File: src/rtl/alarm_pkg.sv
// Shared types and constants for the egg-timer alarm sequencer.
// The state encoding is fixed because status logic elsewhere decodes the raw value.
package alarm_pkg;

   typedef enum logic [2:0] {
      IDLE  = 3'd0,
      BEEP  = 3'd1,
      GAP   = 3'd2,
      PAUSE = 3'd3,
      HOLD  = 3'd4
   } alarm_state_e;

   localparam int BURST_W = 5;

   // Cycle count for a duration in milliseconds. 64-bit math, because
   // 1000 ms at 5 MHz overflows 32 bits before the divide.
   function automatic int ms2cyc(input int ms, input int clk_hz);
      longint cyc;
      cyc = longint'(ms) * longint'(clk_hz) / longint'(1000);
      return int'(cyc);
   endfunction

   // Width of a counter that runs 0 .. n-1. Sizes the phase and tone counters.
   function automatic int cnt_w(input int n);
      return (n < 2) ? 1 : $clog2(n);
   endfunction

endpackage

File: src/rtl/alarm_sequencer_tone_gen.sv
// Speaker square-wave generator: toggles every HALF enabled cycles and is
// held at zero (counter cleared) while en is low.
module tone_gen
   import alarm_pkg::*;
#(
   parameter int HALF = 1250
) (
   input  logic clk_5MHz,
   input  logic reset,
   input  logic en,
   output logic speaker
);

   localparam int TONE_W = cnt_w(HALF);
   localparam logic [TONE_W-1:0] TONE_TC = TONE_W'(HALF - 1);

   logic [TONE_W-1:0] tone_cnt;

   always_ff @(posedge clk_5MHz or posedge reset) begin
      if (reset) begin
         tone_cnt <= '0;
         speaker  <= 1'b0;
      end else if (!en) begin
         tone_cnt <= '0;
         speaker  <= 1'b0;
      end else if (tone_cnt == TONE_TC) begin
         tone_cnt <= '0;
         speaker  <= ~speaker;
      end else begin
         tone_cnt <= tone_cnt + 1'b1;
      end
   end

endmodule

File: src/rtl/alarm_sequencer.sv
// Alarm pattern sequencer: bursts of beeps driven from the timer's done level.
//
//   state | meaning
//   IDLE  | waiting for a rising edge of done (with enable high)
//   BEEP  | tone on for one beep
//   GAP   | silence between beeps of a burst
//   PAUSE | silence after the last beep of a burst
//   HOLD  | stopped (ack, enable low or timeout); waits for done to fall
module alarm_sequencer
   import alarm_pkg::*;
#(
   parameter int CLK_HZ         = 5_000_000,
   parameter int TONE_HZ        = 2000,
   parameter int BEEP_MS        = 200,
   parameter int GAP_MS         = 200,
   parameter int PAUSE_MS       = 1000,
   parameter int BEEPS          = 3,
   parameter int TIMEOUT_BURSTS = 20
) (
   input  logic               clk_5MHz,
   input  logic               reset,
   input  logic               enable,
   input  logic               done,
   input  logic               ack,
   output logic               speaker,
   output logic               alarm_active,
   output logic               led_flash,
   output logic [BURST_W-1:0] burst_count,
   output logic               timed_out
);

   localparam int HALF      = CLK_HZ / (2 * TONE_HZ);
   localparam int BEEP_CYC  = ms2cyc(BEEP_MS, CLK_HZ);
   localparam int GAP_CYC   = ms2cyc(GAP_MS, CLK_HZ);
   localparam int PAUSE_CYC = ms2cyc(PAUSE_MS, CLK_HZ);
   localparam int BG_MAX    = (BEEP_CYC > GAP_CYC) ? BEEP_CYC : GAP_CYC;
   localparam int MAX_CYC   = (BG_MAX > PAUSE_CYC) ? BG_MAX : PAUSE_CYC;
   localparam int PHASE_W   = cnt_w(MAX_CYC);
   localparam int IDX_W     = cnt_w(BEEPS);

   localparam logic [PHASE_W-1:0] BEEP_TC   = PHASE_W'(BEEP_CYC - 1);
   localparam logic [PHASE_W-1:0] GAP_TC    = PHASE_W'(GAP_CYC - 1);
   localparam logic [PHASE_W-1:0] PAUSE_TC  = PHASE_W'(PAUSE_CYC - 1);
   localparam logic [IDX_W-1:0]   LAST_BEEP = IDX_W'(BEEPS - 1);
   localparam logic [BURST_W-1:0] TIMEOUT_N = BURST_W'(TIMEOUT_BURSTS);

   alarm_state_e       state_q;
   alarm_state_e       state_nxt;
   logic               done_d;
   logic               ack_d;
   logic               armed;
   logic               trig;
   logic               ack_rise;
   logic               stop_req;
   logic               phase_end;
   logic               advance;
   logic               last_burst;
   logic               timeout_q;
   logic               tone_en;
   logic [PHASE_W-1:0] phase_cnt;
   logic [IDX_W-1:0]   beep_idx;
   logic [BURST_W-1:0] burst_q;

   // armed stays low after reset until done is seen low, so a done level
   // left high across a reset cannot look like a fresh rising edge.
   assign trig       = done & ~done_d & enable & armed;
   assign ack_rise   = ack & ~ack_d;
   assign stop_req   = ack_rise | ~enable;
   assign advance    = done & ~stop_req & phase_end;
   assign last_burst = ((burst_q + 5'd1) == TIMEOUT_N);

   always_comb begin
      phase_end = 1'b0;
      case (state_q)
         BEEP:    phase_end = (phase_cnt == BEEP_TC);
         GAP:     phase_end = (phase_cnt == GAP_TC);
         PAUSE:   phase_end = (phase_cnt == PAUSE_TC);
         default: phase_end = 1'b0;
      endcase
   end

   always_ff @(posedge clk_5MHz or posedge reset) begin
      if (reset) begin
         state_q <= IDLE;
      end else begin
         state_q <= state_nxt;
      end
   end

   always_comb begin
      state_nxt = state_q;
      case (state_q)
         IDLE: begin
            if (trig) state_nxt = BEEP;
         end
         BEEP, GAP, PAUSE: begin
            if (!done) begin
               state_nxt = IDLE;
            end else if (stop_req) begin
               state_nxt = HOLD;
            end else if (phase_end) begin
               if (state_q == BEEP) begin
                  state_nxt = (beep_idx < LAST_BEEP) ? GAP : PAUSE;
               end else if (state_q == GAP) begin
                  state_nxt = BEEP;
               end else begin
                  state_nxt = last_burst ? HOLD : BEEP;
               end
            end
         end
         HOLD: begin
            if (!done) state_nxt = IDLE;
         end
         default: state_nxt = IDLE;
      endcase
   end

   always_comb begin
      alarm_active = (state_q == BEEP) || (state_q == GAP) || (state_q == PAUSE);
      led_flash    = (state_q == BEEP);
      timed_out    = (state_q == HOLD) && timeout_q;
      burst_count  = burst_q;
      // Tone runs only while staying in BEEP, so the registered speaker is
      // already 0 on the cycle after BEEP is left and starts clean on entry.
      tone_en      = (state_q == BEEP) && (state_nxt == BEEP);
   end

   always_ff @(posedge clk_5MHz or posedge reset) begin
      if (reset) begin
         done_d    <= 1'b0;
         ack_d     <= 1'b0;
         armed     <= 1'b0;
         phase_cnt <= '0;
         beep_idx  <= '0;
         burst_q   <= '0;
         timeout_q <= 1'b0;
      end else begin
         done_d <= done;
         ack_d  <= ack;
         if (!done) armed <= 1'b1;

         if ((state_nxt != state_q) || (state_q == IDLE) || (state_q == HOLD)) begin
            phase_cnt <= '0;
         end else begin
            phase_cnt <= phase_cnt + 1'b1;
         end

         if ((state_q == IDLE) && (state_nxt == BEEP)) begin
            beep_idx <= '0;
            burst_q  <= '0;
         end else if ((state_q == GAP) && advance) begin
            beep_idx <= beep_idx + 1'b1;
         end else if ((state_q == PAUSE) && advance) begin
            beep_idx <= '0;
            if (burst_q != TIMEOUT_N) burst_q <= burst_q + 1'b1;
         end

         timeout_q <= (state_nxt == HOLD) &&
                      ((state_q == HOLD) ? timeout_q
                                         : ((state_q == PAUSE) && advance && last_burst));
      end
   end

   tone_gen #(
      .HALF (HALF)
   ) u_tone_gen (
      .clk_5MHz (clk_5MHz),
      .reset    (reset),
      .en       (tone_en),
      .speaker  (speaker)
   );

endmodule

File: config.mk
export PLATFORM = asap7
export DESIGN_NAME = alarm_sequencer
export DESIGN_NICKNAME = d
export VERILOG_FILES = /design/src/rtl/alarm_pkg.sv /design/src/rtl/alarm_sequencer_tone_gen.sv /design/src/rtl/alarm_sequencer.sv
export SDC_FILE = /design/constraint.sdc
export NUM_CORES = 1
export LEC_CHECK = 0
export ABC_AREA = 1
export ABC_CLOCK_PERIOD_IN_PS = 1540
export BUFFER_PORTS_ARGS = -buffer_cell BUFx2_ASAP7_75t_R
export CAP_MARGIN = 20
export CORE_MARGIN = 1.2
export CORE_UTILIZATION = 55
export CORNER = WC
export DETAILED_ROUTE_END_ITERATION = 10
export PLACE_DENSITY = 0.74
export REMOVE_ABC_BUFFERS = 1
export SYNTH_ARGS = -nofsm -noshare
export SYNTH_HDL_FRONTEND = slang
export SYNTH_SLANG_ARGS = --single-unit
File: constraint.sdc
# times in ps, capacitances in fF
create_clock -name clk_5MHz -period 1540 [get_ports clk_5MHz]
set_clock_uncertainty 20 [all_clocks]
set_input_delay 231 -clock clk_5MHz [delete_from_list [all_inputs] [get_ports clk_5MHz]]
set_output_delay 231 -clock clk_5MHz [all_outputs]
set_load 5 [all_outputs]
; ---- After elaboration in Yosys (flattened, before gate mapping)
; Cells that the tools add are included.
[word_totals]
reg_bits = 49
in_bits = 5
out_inout_bits = 9
elab_cells = 83
[op_classes]
addsub = 4
n_lt_le_gt_ge = 1
n_eq_ne = 14
n_mux = 24
bitwise_logic = 12
n_reduce_logical = 18
[ops]
columns = operator, count
row1 = two-way mux 3 bit, 8
row2 = "adder 23 x 1 -> 23 bit, second input constant", 1
row3 = "equality test 23 x 20 -> 1 bit, second input constant", 1
row4 = "equality test 23 bit, second input constant", 1
row5 = two-way mux 23 bit, 1
row6 = two-way mux 11 bit, 2
row7 = two-way mux 5 bit, 4
row8 = "adder 11 x 1 -> 11 bit, second input constant", 1
row9 = "equality test 11 bit, second input constant", 1
row10 = case mux 3 bit (3 select lines), 1
row11 = logical AND 1 bit, 7
row12 = AND 1 bit, 6
row13 = "equality test 3 x 1 -> 1 bit, second input constant", 2
row14 = "equality test 3 x 2 -> 1 bit, second input constant", 2
row15 = "equality test 3 bit, second input constant", 2
row16 = two-way mux 2 bit, 3
row17 = "adder 5 x 1 -> 5 bit, second input constant", 1
row18 = "equality test 5 bit, second input constant", 1
row19 = "inequality test 5 bit, second input constant", 1
row20 = NOT 1 bit, 5
row21 = logical OR 1 bit, 4
row22 = two-way mux 1 bit, 4
row23 = "inequality test 2 bit, second input constant", 2
row24 = nonzero test 2 bit, 2
row25 = other kinds (10), 10

; ---- Depth between registers and ports, before layout
; Gate-level depths: netlist of run 1.
[depth]
ltp_word = 13
mapped_depth = 14
depth_no_buf = 12

; ---- By module
; Synthesis of run 1 repeated with hierarchy kept, for this count alone.
[unflattened]
hier_cells = 355
hier_area_um2 = 52.488
[modules_own_cells]
columns = mod, n_inst, cells_each, area_per_inst_um2, seq_area_each_um2
row1 = alarm_sequencer, 1, 274, 41.276, 14.026
row2 = tone_gen, 1, 81, 11.212, 4.549

; ---- Worst setup path before layout of run 1
; No wires, ideal clock.
[synth_timing]
path_kind = reg2reg
start = reg state_q[2]
end = reg phase_cnt[10]
arrival_time_ps = 587.9
required_ps = 1485.0
slack_ps = 897.0
stages_incl_launch_ff = 14
n_path_buf = 1
period_less_slack_ps = 643.0
path_cell_list = DFFASRHQNx1 > INVx3 > AOI21x1 > NAND2x2 > NOR2x2 > INVx1 > NAND2x1 > NOR2x1 > NAND2x1 > AOI21x1 > AOI21x1 > OAI21x1 > BUFx12f > NOR2x2
[synth_via]
elab_chain_len = 11
[synth_lines]
columns = element, line_no
row1 = "start, declared", alarm_sequencer.sv:47  ; alarm_state_e state_q;
row2 = "start signal, assigned", alarm_sequencer.sv:86  ; state_q <= state_nxt;
row3 = equality test 3 x 1 -> 1 bit / equality test 3 x 2 -> 1 bit (equally long branches), --
row4 = OR reduction 2 bit (no source line) / two-way mux 3 bit (equally long branches), --
row5 = case mux 1 bit (2 select lines) / two-way mux 3 bit (equally long branches), "alarm_sequencer.sv:74, alarm_sequencer.sv:102"
row6 = two-way mux 3 bit, alarm_sequencer.sv:101  ; end else if (phase_end) begin
row7 = two-way mux 3 bit, alarm_sequencer.sv:99  ; end else if (stop_req) begin
row8 = two-way mux 3 bit, alarm_sequencer.sv:97  ; if (!done) begin
row9 = case mux 3 bit (3 select lines), alarm_sequencer.sv:92  ; case (state_q)
row10 = inequality test 3 bit, alarm_sequencer.sv:142  ; if ((state_nxt != state_q) || (state_q == IDLE) || (state_q == HOLD)) begin
row11 = logical OR 1 bit, alarm_sequencer.sv:142
row12 = logical OR 1 bit (*), alarm_sequencer.sv:142
row13 = two-way mux 23 bit (*), alarm_sequencer.sv:142
row14 = "end signal, assigned", alarm_sequencer.sv:145  ; phase_cnt <= phase_cnt + 1'b1;
row15 = "end, declared", alarm_sequencer.sv:60  ; logic [PHASE_W-1:0] phase_cnt;
; Mark *: on every way between the ends. The rest lies on a longest branch, timed or not.
; A chain may end at the register's enable or synchronous reset.

; ---- Final worst setup path of run 1
[layout_timing]
start = reg state_q[0]
end = reg phase_cnt[22]
[layout_via]
elab_chain_len = 11
[layout_lines]
columns = element, line_no
row1 = equality test 3 x 1 -> 1 bit / equality test 3 x 2 -> 1 bit (equally long branches), --
row2 = OR reduction 2 bit (no source line) / two-way mux 3 bit (equally long branches), --
row3 = case mux 1 bit (2 select lines) / two-way mux 3 bit (equally long branches), "alarm_sequencer.sv:74, alarm_sequencer.sv:102"
row4 = two-way mux 3 bit, alarm_sequencer.sv:101
row5 = two-way mux 3 bit, alarm_sequencer.sv:99
row6 = two-way mux 3 bit, alarm_sequencer.sv:97
row7 = case mux 3 bit (3 select lines) (*), alarm_sequencer.sv:92
row8 = net state_nxt[0], alarm_sequencer.sv:48  ; alarm_state_e state_nxt;
row9 = inequality test 3 bit (*), alarm_sequencer.sv:142
row10 = logical OR 1 bit (*) (2 in a row), alarm_sequencer.sv:142
row11 = two-way mux 23 bit (*), alarm_sequencer.sv:142
; Mark *: on every way through the listed nets, which the timed path passes. The rest lies on a longest branch.

==> qor.yml, run 1 <==
sta:
  fin_tns_setup_ps: 0
  fin_crit_ps: 887
  max_slew_margin_pct: 17.8
  max_freq_mhz: 1130
  tightest_slew_ps: 263
  setup_viol: 0
  drv_slew: 0
  fin_crit_sh_pct: 57.6
  finalHoldViolCount: 0
  rsz0062_at_grt: "no"
  fin_ws_ps: 653
setup_path:
  regToRegEndpoint: "phase_cnt[22]"
  ff2ff_path_depth: 13
  critical_path.max_fanout: 14
  cp.arrival_ps: 949
  r2r-start: "state_q[0]"
  required_ps: 1602
  start_kind: "flip-flop"
  reg2reg_slack_ps: 653
  critical_path_class: "reg -> reg"
  crit_path_end_kind: "flip-flop"
min_path:
  hold_path_class: "reg -> reg"
  holdPathStages: 1
  holdCritStartpoint: "armed"
  min_to: "armed"
drt:
  wl_m4_um: 31
  via_per_inst: 5.92
  wl_m3_um: 371
  drtIter0Drc: 58
  drtAntennaViolNets: 0
  m2_length_um: 294
  dr_total_vias: 2925
  routed_wl_um: 708
  drc_errors: 0
  drt_first_pass_iters: 2
  avgRoutedWirePerCell_um: 1.43
placement:
  io_buffers: 13
  dpl_cell_area_sq_um: 53.8
  dp.cells: 486
  place_ws_ps: 620
  routabilityCongestion: 0.557
  dp_hpwl_um: 582
clock_tree:
  cts_root_buf: "BUFx2"
  postCtsSetupBuffers: 0
  htreeDepth: 2
  postCtsHoldBufs: 0
  clk_latency_ps: 89
  cts_resized: 0
  ctsLongestPathBuffers: 2
  cts_tree: "done"
  clk_pin_slew_ps: 76
  clkSinkCount: 49
  cts_inserted_buffers: 5
synthesis:
  yosysTopAreaCell: "DFFASRHQNx1"
  ys_types: 29
  async_flop_share_pct: 100
  ys_ff_latch: 49
  ys_seq_area_share_pct: 37.4
  yosysTopAreaCellShare_pct: 37.4
  synthFlopType: "DFFASRHQNx1"
  yosysMostFrequentCell: "INVx1"
  synth.cell_area_sq_um: 49.6
  synth_area_leaders: "DFFASRHQNx1, NAND2x1, XOR2x2"
  synth_cells: 362
  synth.avg_cell_area_sq_um: 0.137
  synthTopCellsByCount: "INVx1, NAND2x1, DFFASRHQNx1"
  yosysWarnings: 1
pwr:
  p_per_area_nw_per_um2: 652
  ir_drop_v: 0.000323
  p_leak_nw: 547
global_routing:
  grt-ovfl-total: 0
  grt_max_degree: 26
  grt_pass1_wl_um: 1260
  track_usage_pct: 6.70
  grt_pass1_vias: 2896
floorplanning:
  core_sq_um: 86.8
  die_y_um: 11.9
  fp.dieW_um: 11.9
  rows: 34
  dieArea_sq_um: 142
  pin_count: 14
  initial_core_util_pct: 57.2
cells_and_area:
  nets: 430
  fin_cells: 494
  diodes: 0
  stdcell_area_sq_um: 54.5
  drive_gt1_share_pct: 22.1
  area_growth_pct: 9.75
run_status:
  outcome: "completed"
flow_run:
  cap_violations: 0
[metal layers]
layer,global-route usage (%),part of all wire (%)
M2,15.3,42
M3,14.4,52
M4,1.38,4.4
M5,1.37,1.4
M6,0,0
M7,0,0
[critical path, stage by stage (launching register included)]
cell	delay, ps
DFFASRHQNx1	154
INVx1	68
NAND2x1	36
NAND2x2	45
NAND2x2	24
NAND2x2	30
INVx3	24
NAND2x1	27
OAI21x1	20
OAI21x1	58
NOR2x1	34
OAI21x1	125
BUFx2	157
NOR2x1	43
[worst max path at each step]
stage,start,to,slack [ps],cells after the start
6_report,state_q[0],phase_cnt[22],653,13
5_1_grt,state_q[0],phase_cnt[22],614,13
4_1_cts,state_q[0],phase_cnt[22],654,13
3_5_place_dp,done,phase_cnt[22],620,9
3_3_place_gp,done,phase_cnt[22],630,9
2_1_floorplan,state_q[0],phase_cnt[0],667,11
[layout by cell type, fill, tap and decap left out]
master	instances
INVx6	2
OR3x1	7
TIEHIx1	49
BUFx2	20
INVx2	2
NAND3x1	11
NOR3x1	6
XOR2x2	22
AO21x1	9
AO31x2	1
OAI21x1	12
OR4x1	2
XNOR2x2	4
AOI211x1	1
AND5x1	3
AND2x2	12
OA211x2	1
DFFASRHQNx1	49
NAND2x2	3
INVx1	55
AND4x1	6
AND3x1	19
NOR2x2	22
NOR2x1	39
INVx3	2
NAND2x1	51
INVx4	1
OA21x2	2
AOI21x1	13
[kinds of logic after synthesis]
logic type                Yosys count  share of synthesized area (%)
other                               1                         0.0881
AOI/OAI and AO/OA                  39                           8.93
and+or+nand+nor                   181                           37.7
DFF                                49                           37.4
xor gates and xnor gates           26                           8.40
buffers and inverters              66                           7.43
[state kept, by name, summed over array words and instances (netlist names)]
signal,flops
phase_cnt,23
u_tone_gen.tone_cnt,11
burst_count,5
state_q,3
beep_idx,2
ack_d,1
armed,1
done_d,1
timeout_q,1
u_tone_gen.speaker,1
[where the power goes]
part | total, W | internal [W] | switching (W)
clock | 0.0000141 | 0.00000380 | 0.0000103
combinational | 0.00000457 | 0.000000877 | 0.00000324
sequential | 0.0000168 | 0.0000165 | 0.000000206
[cell type report]
| cell class | count | area, sq um |
|---|---|---|
| fillers | 493 | 32.3 |
| multi-input cells | 246 | 27.3 |
| flip-flops and latches | 49 | 18.6 |
| inverters | 59 | 2.67 |
| tie cells | 49 | 2.14 |
| well taps | 68 | 1.98 |
| repair buffers | 15 | 1.09 |
| clock buffers | 5 | 0.365 |
| clock inverters | 3 | 0.321 |
[per-stage QoR]
step	utilization, %	power [W]	hold WS, ps
after floorplan	-	0.0000212	53.8
final	62.8	0.0000355	56.9
after CTS	62.8	0.0000358	57.7
after detailed placement	62.0	0.0000219	60.7
after global placement	62.0	0.0000219	60.3
after global routing	62.8	0.0000370	62.4
Note: power is estimated with default switching activity, not from simulation.
==> inputs of run 2 (changes only) <==
--- a/config.mk
+++ b/config.mk
@@ -6,14 +6,14 @@
 export NUM_CORES = 1
 export LEC_CHECK = 0
 export ABC_AREA = 1
-export ABC_CLOCK_PERIOD_IN_PS = 1540
+export ABC_CLOCK_PERIOD_IN_PS = 720
 export BUFFER_PORTS_ARGS = -buffer_cell BUFx2_ASAP7_75t_R
 export CAP_MARGIN = 20
 export CORE_MARGIN = 1.2
 export CORE_UTILIZATION = 55
 export CORNER = WC
 export DETAILED_ROUTE_END_ITERATION = 10
-export PLACE_DENSITY = 0.74
+export PLACE_DENSITY = 0.77
 export REMOVE_ABC_BUFFERS = 1
 export SYNTH_ARGS = -nofsm -noshare
 export SYNTH_HDL_FRONTEND = slang
==> constraint.sdc (replaced) <==
# times in ps, capacitances in fF
create_clock -name clk_5MHz -period 720 [get_ports clk_5MHz]
set_clock_uncertainty 20 [all_clocks]
set_input_delay 108 -clock clk_5MHz [delete_from_list [all_inputs] [get_ports clk_5MHz]]
set_output_delay 108 -clock clk_5MHz [all_outputs]
set_load 5 [all_outputs]
==> qor.yml, run 2 (synthesized netlist as in run 1, its figures left out) <==
pwr:
  p_per_area_nw_per_um2: 1380  # +110%
  finalPower_w: 0.0000763  # +110%
  swShare_pct: 39.5  # +0.67 points
  p_int_w: 0.0000456  # +120%
  p_clk_share_pct: 40.3  # +0.5 points
  p_switching_w: 0.0000302  # +120%
  p_leak_nw: 558  # +1.9%
  power_frac_comb_pct: 12.9  # about the same
  pwr-share-seq_pct: 46.8  # -0.5 points
  ir_drop_v: 0.000630  # +95%
setup_path:
  start_kind: "flip-flop"
  r2r-start: "state_q[2]"
  cp.arrival_ps: 724  # -225 ps
  startpoint: "state_q[2]"
  crit_path_end_kind: "flip-flop"
  critical_path_class: "reg -> reg"
  required_ps: 761  # -842 ps
  critical_path.max_fanout: 7  # -7
floorplanning:
  die_y_um: 11.9  # unchanged
  core_sq_um: 86.8  # unchanged
  initial_core_util_pct: 57.2  # unchanged
  dieArea_sq_um: 142  # unchanged
  pin_count: 14  # unchanged
  fp.dieW_um: 11.9  # unchanged
  rows: 34  # unchanged
sta:
  setup_viol: 0  # unchanged
  max_freq_mhz: 1460  # +30%
  drv_slew: 0  # unchanged
  tightest_slew_ps: 175  # -88.1 ps
  finalHoldViolCount: 0  # unchanged
  rsz0062_at_grt: "no"
  fin_crit_ps: 683  # -204 ps
  max_slew_margin_pct: 45.4  # +28 points
  fin_crit_sh_pct: 94.9  # +37 points
global_routing:
  grt_max_degree: 28  # +7.7%
  grt_pass1_wl_um: 1290  # +2.9%
  grt_pass1_vias: 2949  # +1.8%
  track_usage_pct: 6.91  # +0.21 points
  grt-ovfl-total: 0  # unchanged
drt:
  drt_first_pass_iters: 4  # +2
  dr_total_vias: 3058  # +4.5%
  m2_length_um: 298  # +1.4%
  drtAntennaViolNets: 0  # unchanged
  via_per_inst: 6.12  # +3.3%
  wl_m3_um: 387  # +4.3%
  drtIter0Drc: 90  # +55%
  avgRoutedWirePerCell_um: 1.49  # +4.1%
  drc_errors: 0  # unchanged
  routed_wl_um: 746  # +5.4%
  wl_m4_um: 48  # +55%
cells_and_area:
  nets: 436  # +1.4%
  final_cell_mix: "INVx1, NAND2x1, DFFASRHQNx1, TIEHIx1, NOR2x1"
  drive_gt1_share_pct: 23.1  # +1.1 points
  final_common_cell: "INVx1"
  stdcell_area_sq_um: 55.2  # +1.3%
  largest_register: "phase_cnt"
  area_growth_pct: 11.2
  largest_reg_flops: 23  # unchanged
  diodes: 0  # unchanged
clock_tree:
  clk_latency_ps: 92  # +3 ps
  clkSinkCount: 49  # unchanged
  cts_root_buf: "BUFx2"
  ctsLongestPathBuffers: 2  # unchanged
  htreeDepth: 2  # unchanged
  cts_tree: "done"
  cts_inserted_buffers: 5  # unchanged
  clk_pin_slew_ps: 83  # +7 ps
  cts_resized: 0  # unchanged
placement:
  io_buffers: 13  # unchanged
  dp_hpwl_um: 596  # +2.4%
  routabilityCongestion: 0.577  # +3.6%
  dpl_cell_area_sq_um: 54.2  # +0.70%
flow_run:
  cap_violations: 0  # unchanged
run_status:
  outcome: "completed"
min_path:
  hold_path_class: "in -> reg"
  holdCritStartpoint: "ack"
run 2: timing repair:
action                    4_1_cts  5_1_grt
setup buffers                   0        0
hold endpoints to repair        2        0
hold buffers                    2        0
run 2: worst max-delay path, stage by stage, from the launching register on:
cell         delay, ps
DFFASRHQNx1        129
INVx3               31
AOI21x1             63
NAND2x2             49
NOR2x2              29
INVx1               21
NAND2x1             38
NOR2x1              50
NAND2x1             31
AOI21x1             23
AOI21x1             30
OAI21x1             46
BUFx3               66
NOR2x1              21
run 2: area by class of cell:
| class | count | area (sq um) |
|---|---|---|
| Clock inverter | 3 | 0.510 |
| Timing Repair Buffer | 21 | 1.62 |
| Tie cell | 49 | 2.14 |
| Clock buffer | 5 | 0.365 |
| Inverter | 59 | 2.67 |
| Fill cell | 456 | 31.6 |
| Tap cell | 68 | 1.98 |
| Sequential cell | 49 | 18.6 |
| Multi-Input combinational cell | 246 | 27.3 |
run 2: stage by stage:
| step | instances | worst slack, ps | hold WS, ps | utilization (%) | TNS (ps) |
|---|---|---|---|---|---|
| finish | 500 | 37.0 | 9.12 | 63.6 | 0 |
| global route | 500 | 12.6 | 2.39 | 63.6 | 0 |
| CTS | 500 | 42.7 | 8.65 | 63.6 | 0 |
| detailed placement | 490 | 61.8 | 59.4 | 62.5 | 0 |
| global placement | 490 | 76.6 | 58.8 | 62.5 | 0 |
| floorplan | 403 | -153 | 53.8 | - | -3391 |
run 2: worst paths after layout:
path	cells after the start	slack, ps	endpoint
setup / recovery	13	37	phase_cnt[22]
hold / removal	2	9	ack_d
setup reg to reg	13	37	phase_cnt[22]
hold reg to reg	1	57	armed
max in group asynchronous	3	481	burst_count[3]
min in group asynchronous	2	26	phase_cnt[5]
run 2: power by group through the flow:
stage	combinational [W]	sequential, W	clock, W
after floorplan	0.00000773	0.0000370	0
after global placement	0.00000961	0.0000370	0
after detailed placement	0.00000965	0.0000370	0
after CTS	0.00000983	0.0000357	0.0000312
after global routing	0.0000105	0.0000358	0.0000333
final	0.00000986	0.0000357	0.0000307
run 2: metal layers:
metal	track usage, %	vias to the layer above	part of all wire, %
M4	1.44	12	6.4
M6	0	0	0
M2	15.7	1719	40
M5	1.43	0	1.7
M1	-	1217	-
M3	14.8	110	52
M7	0	-	0
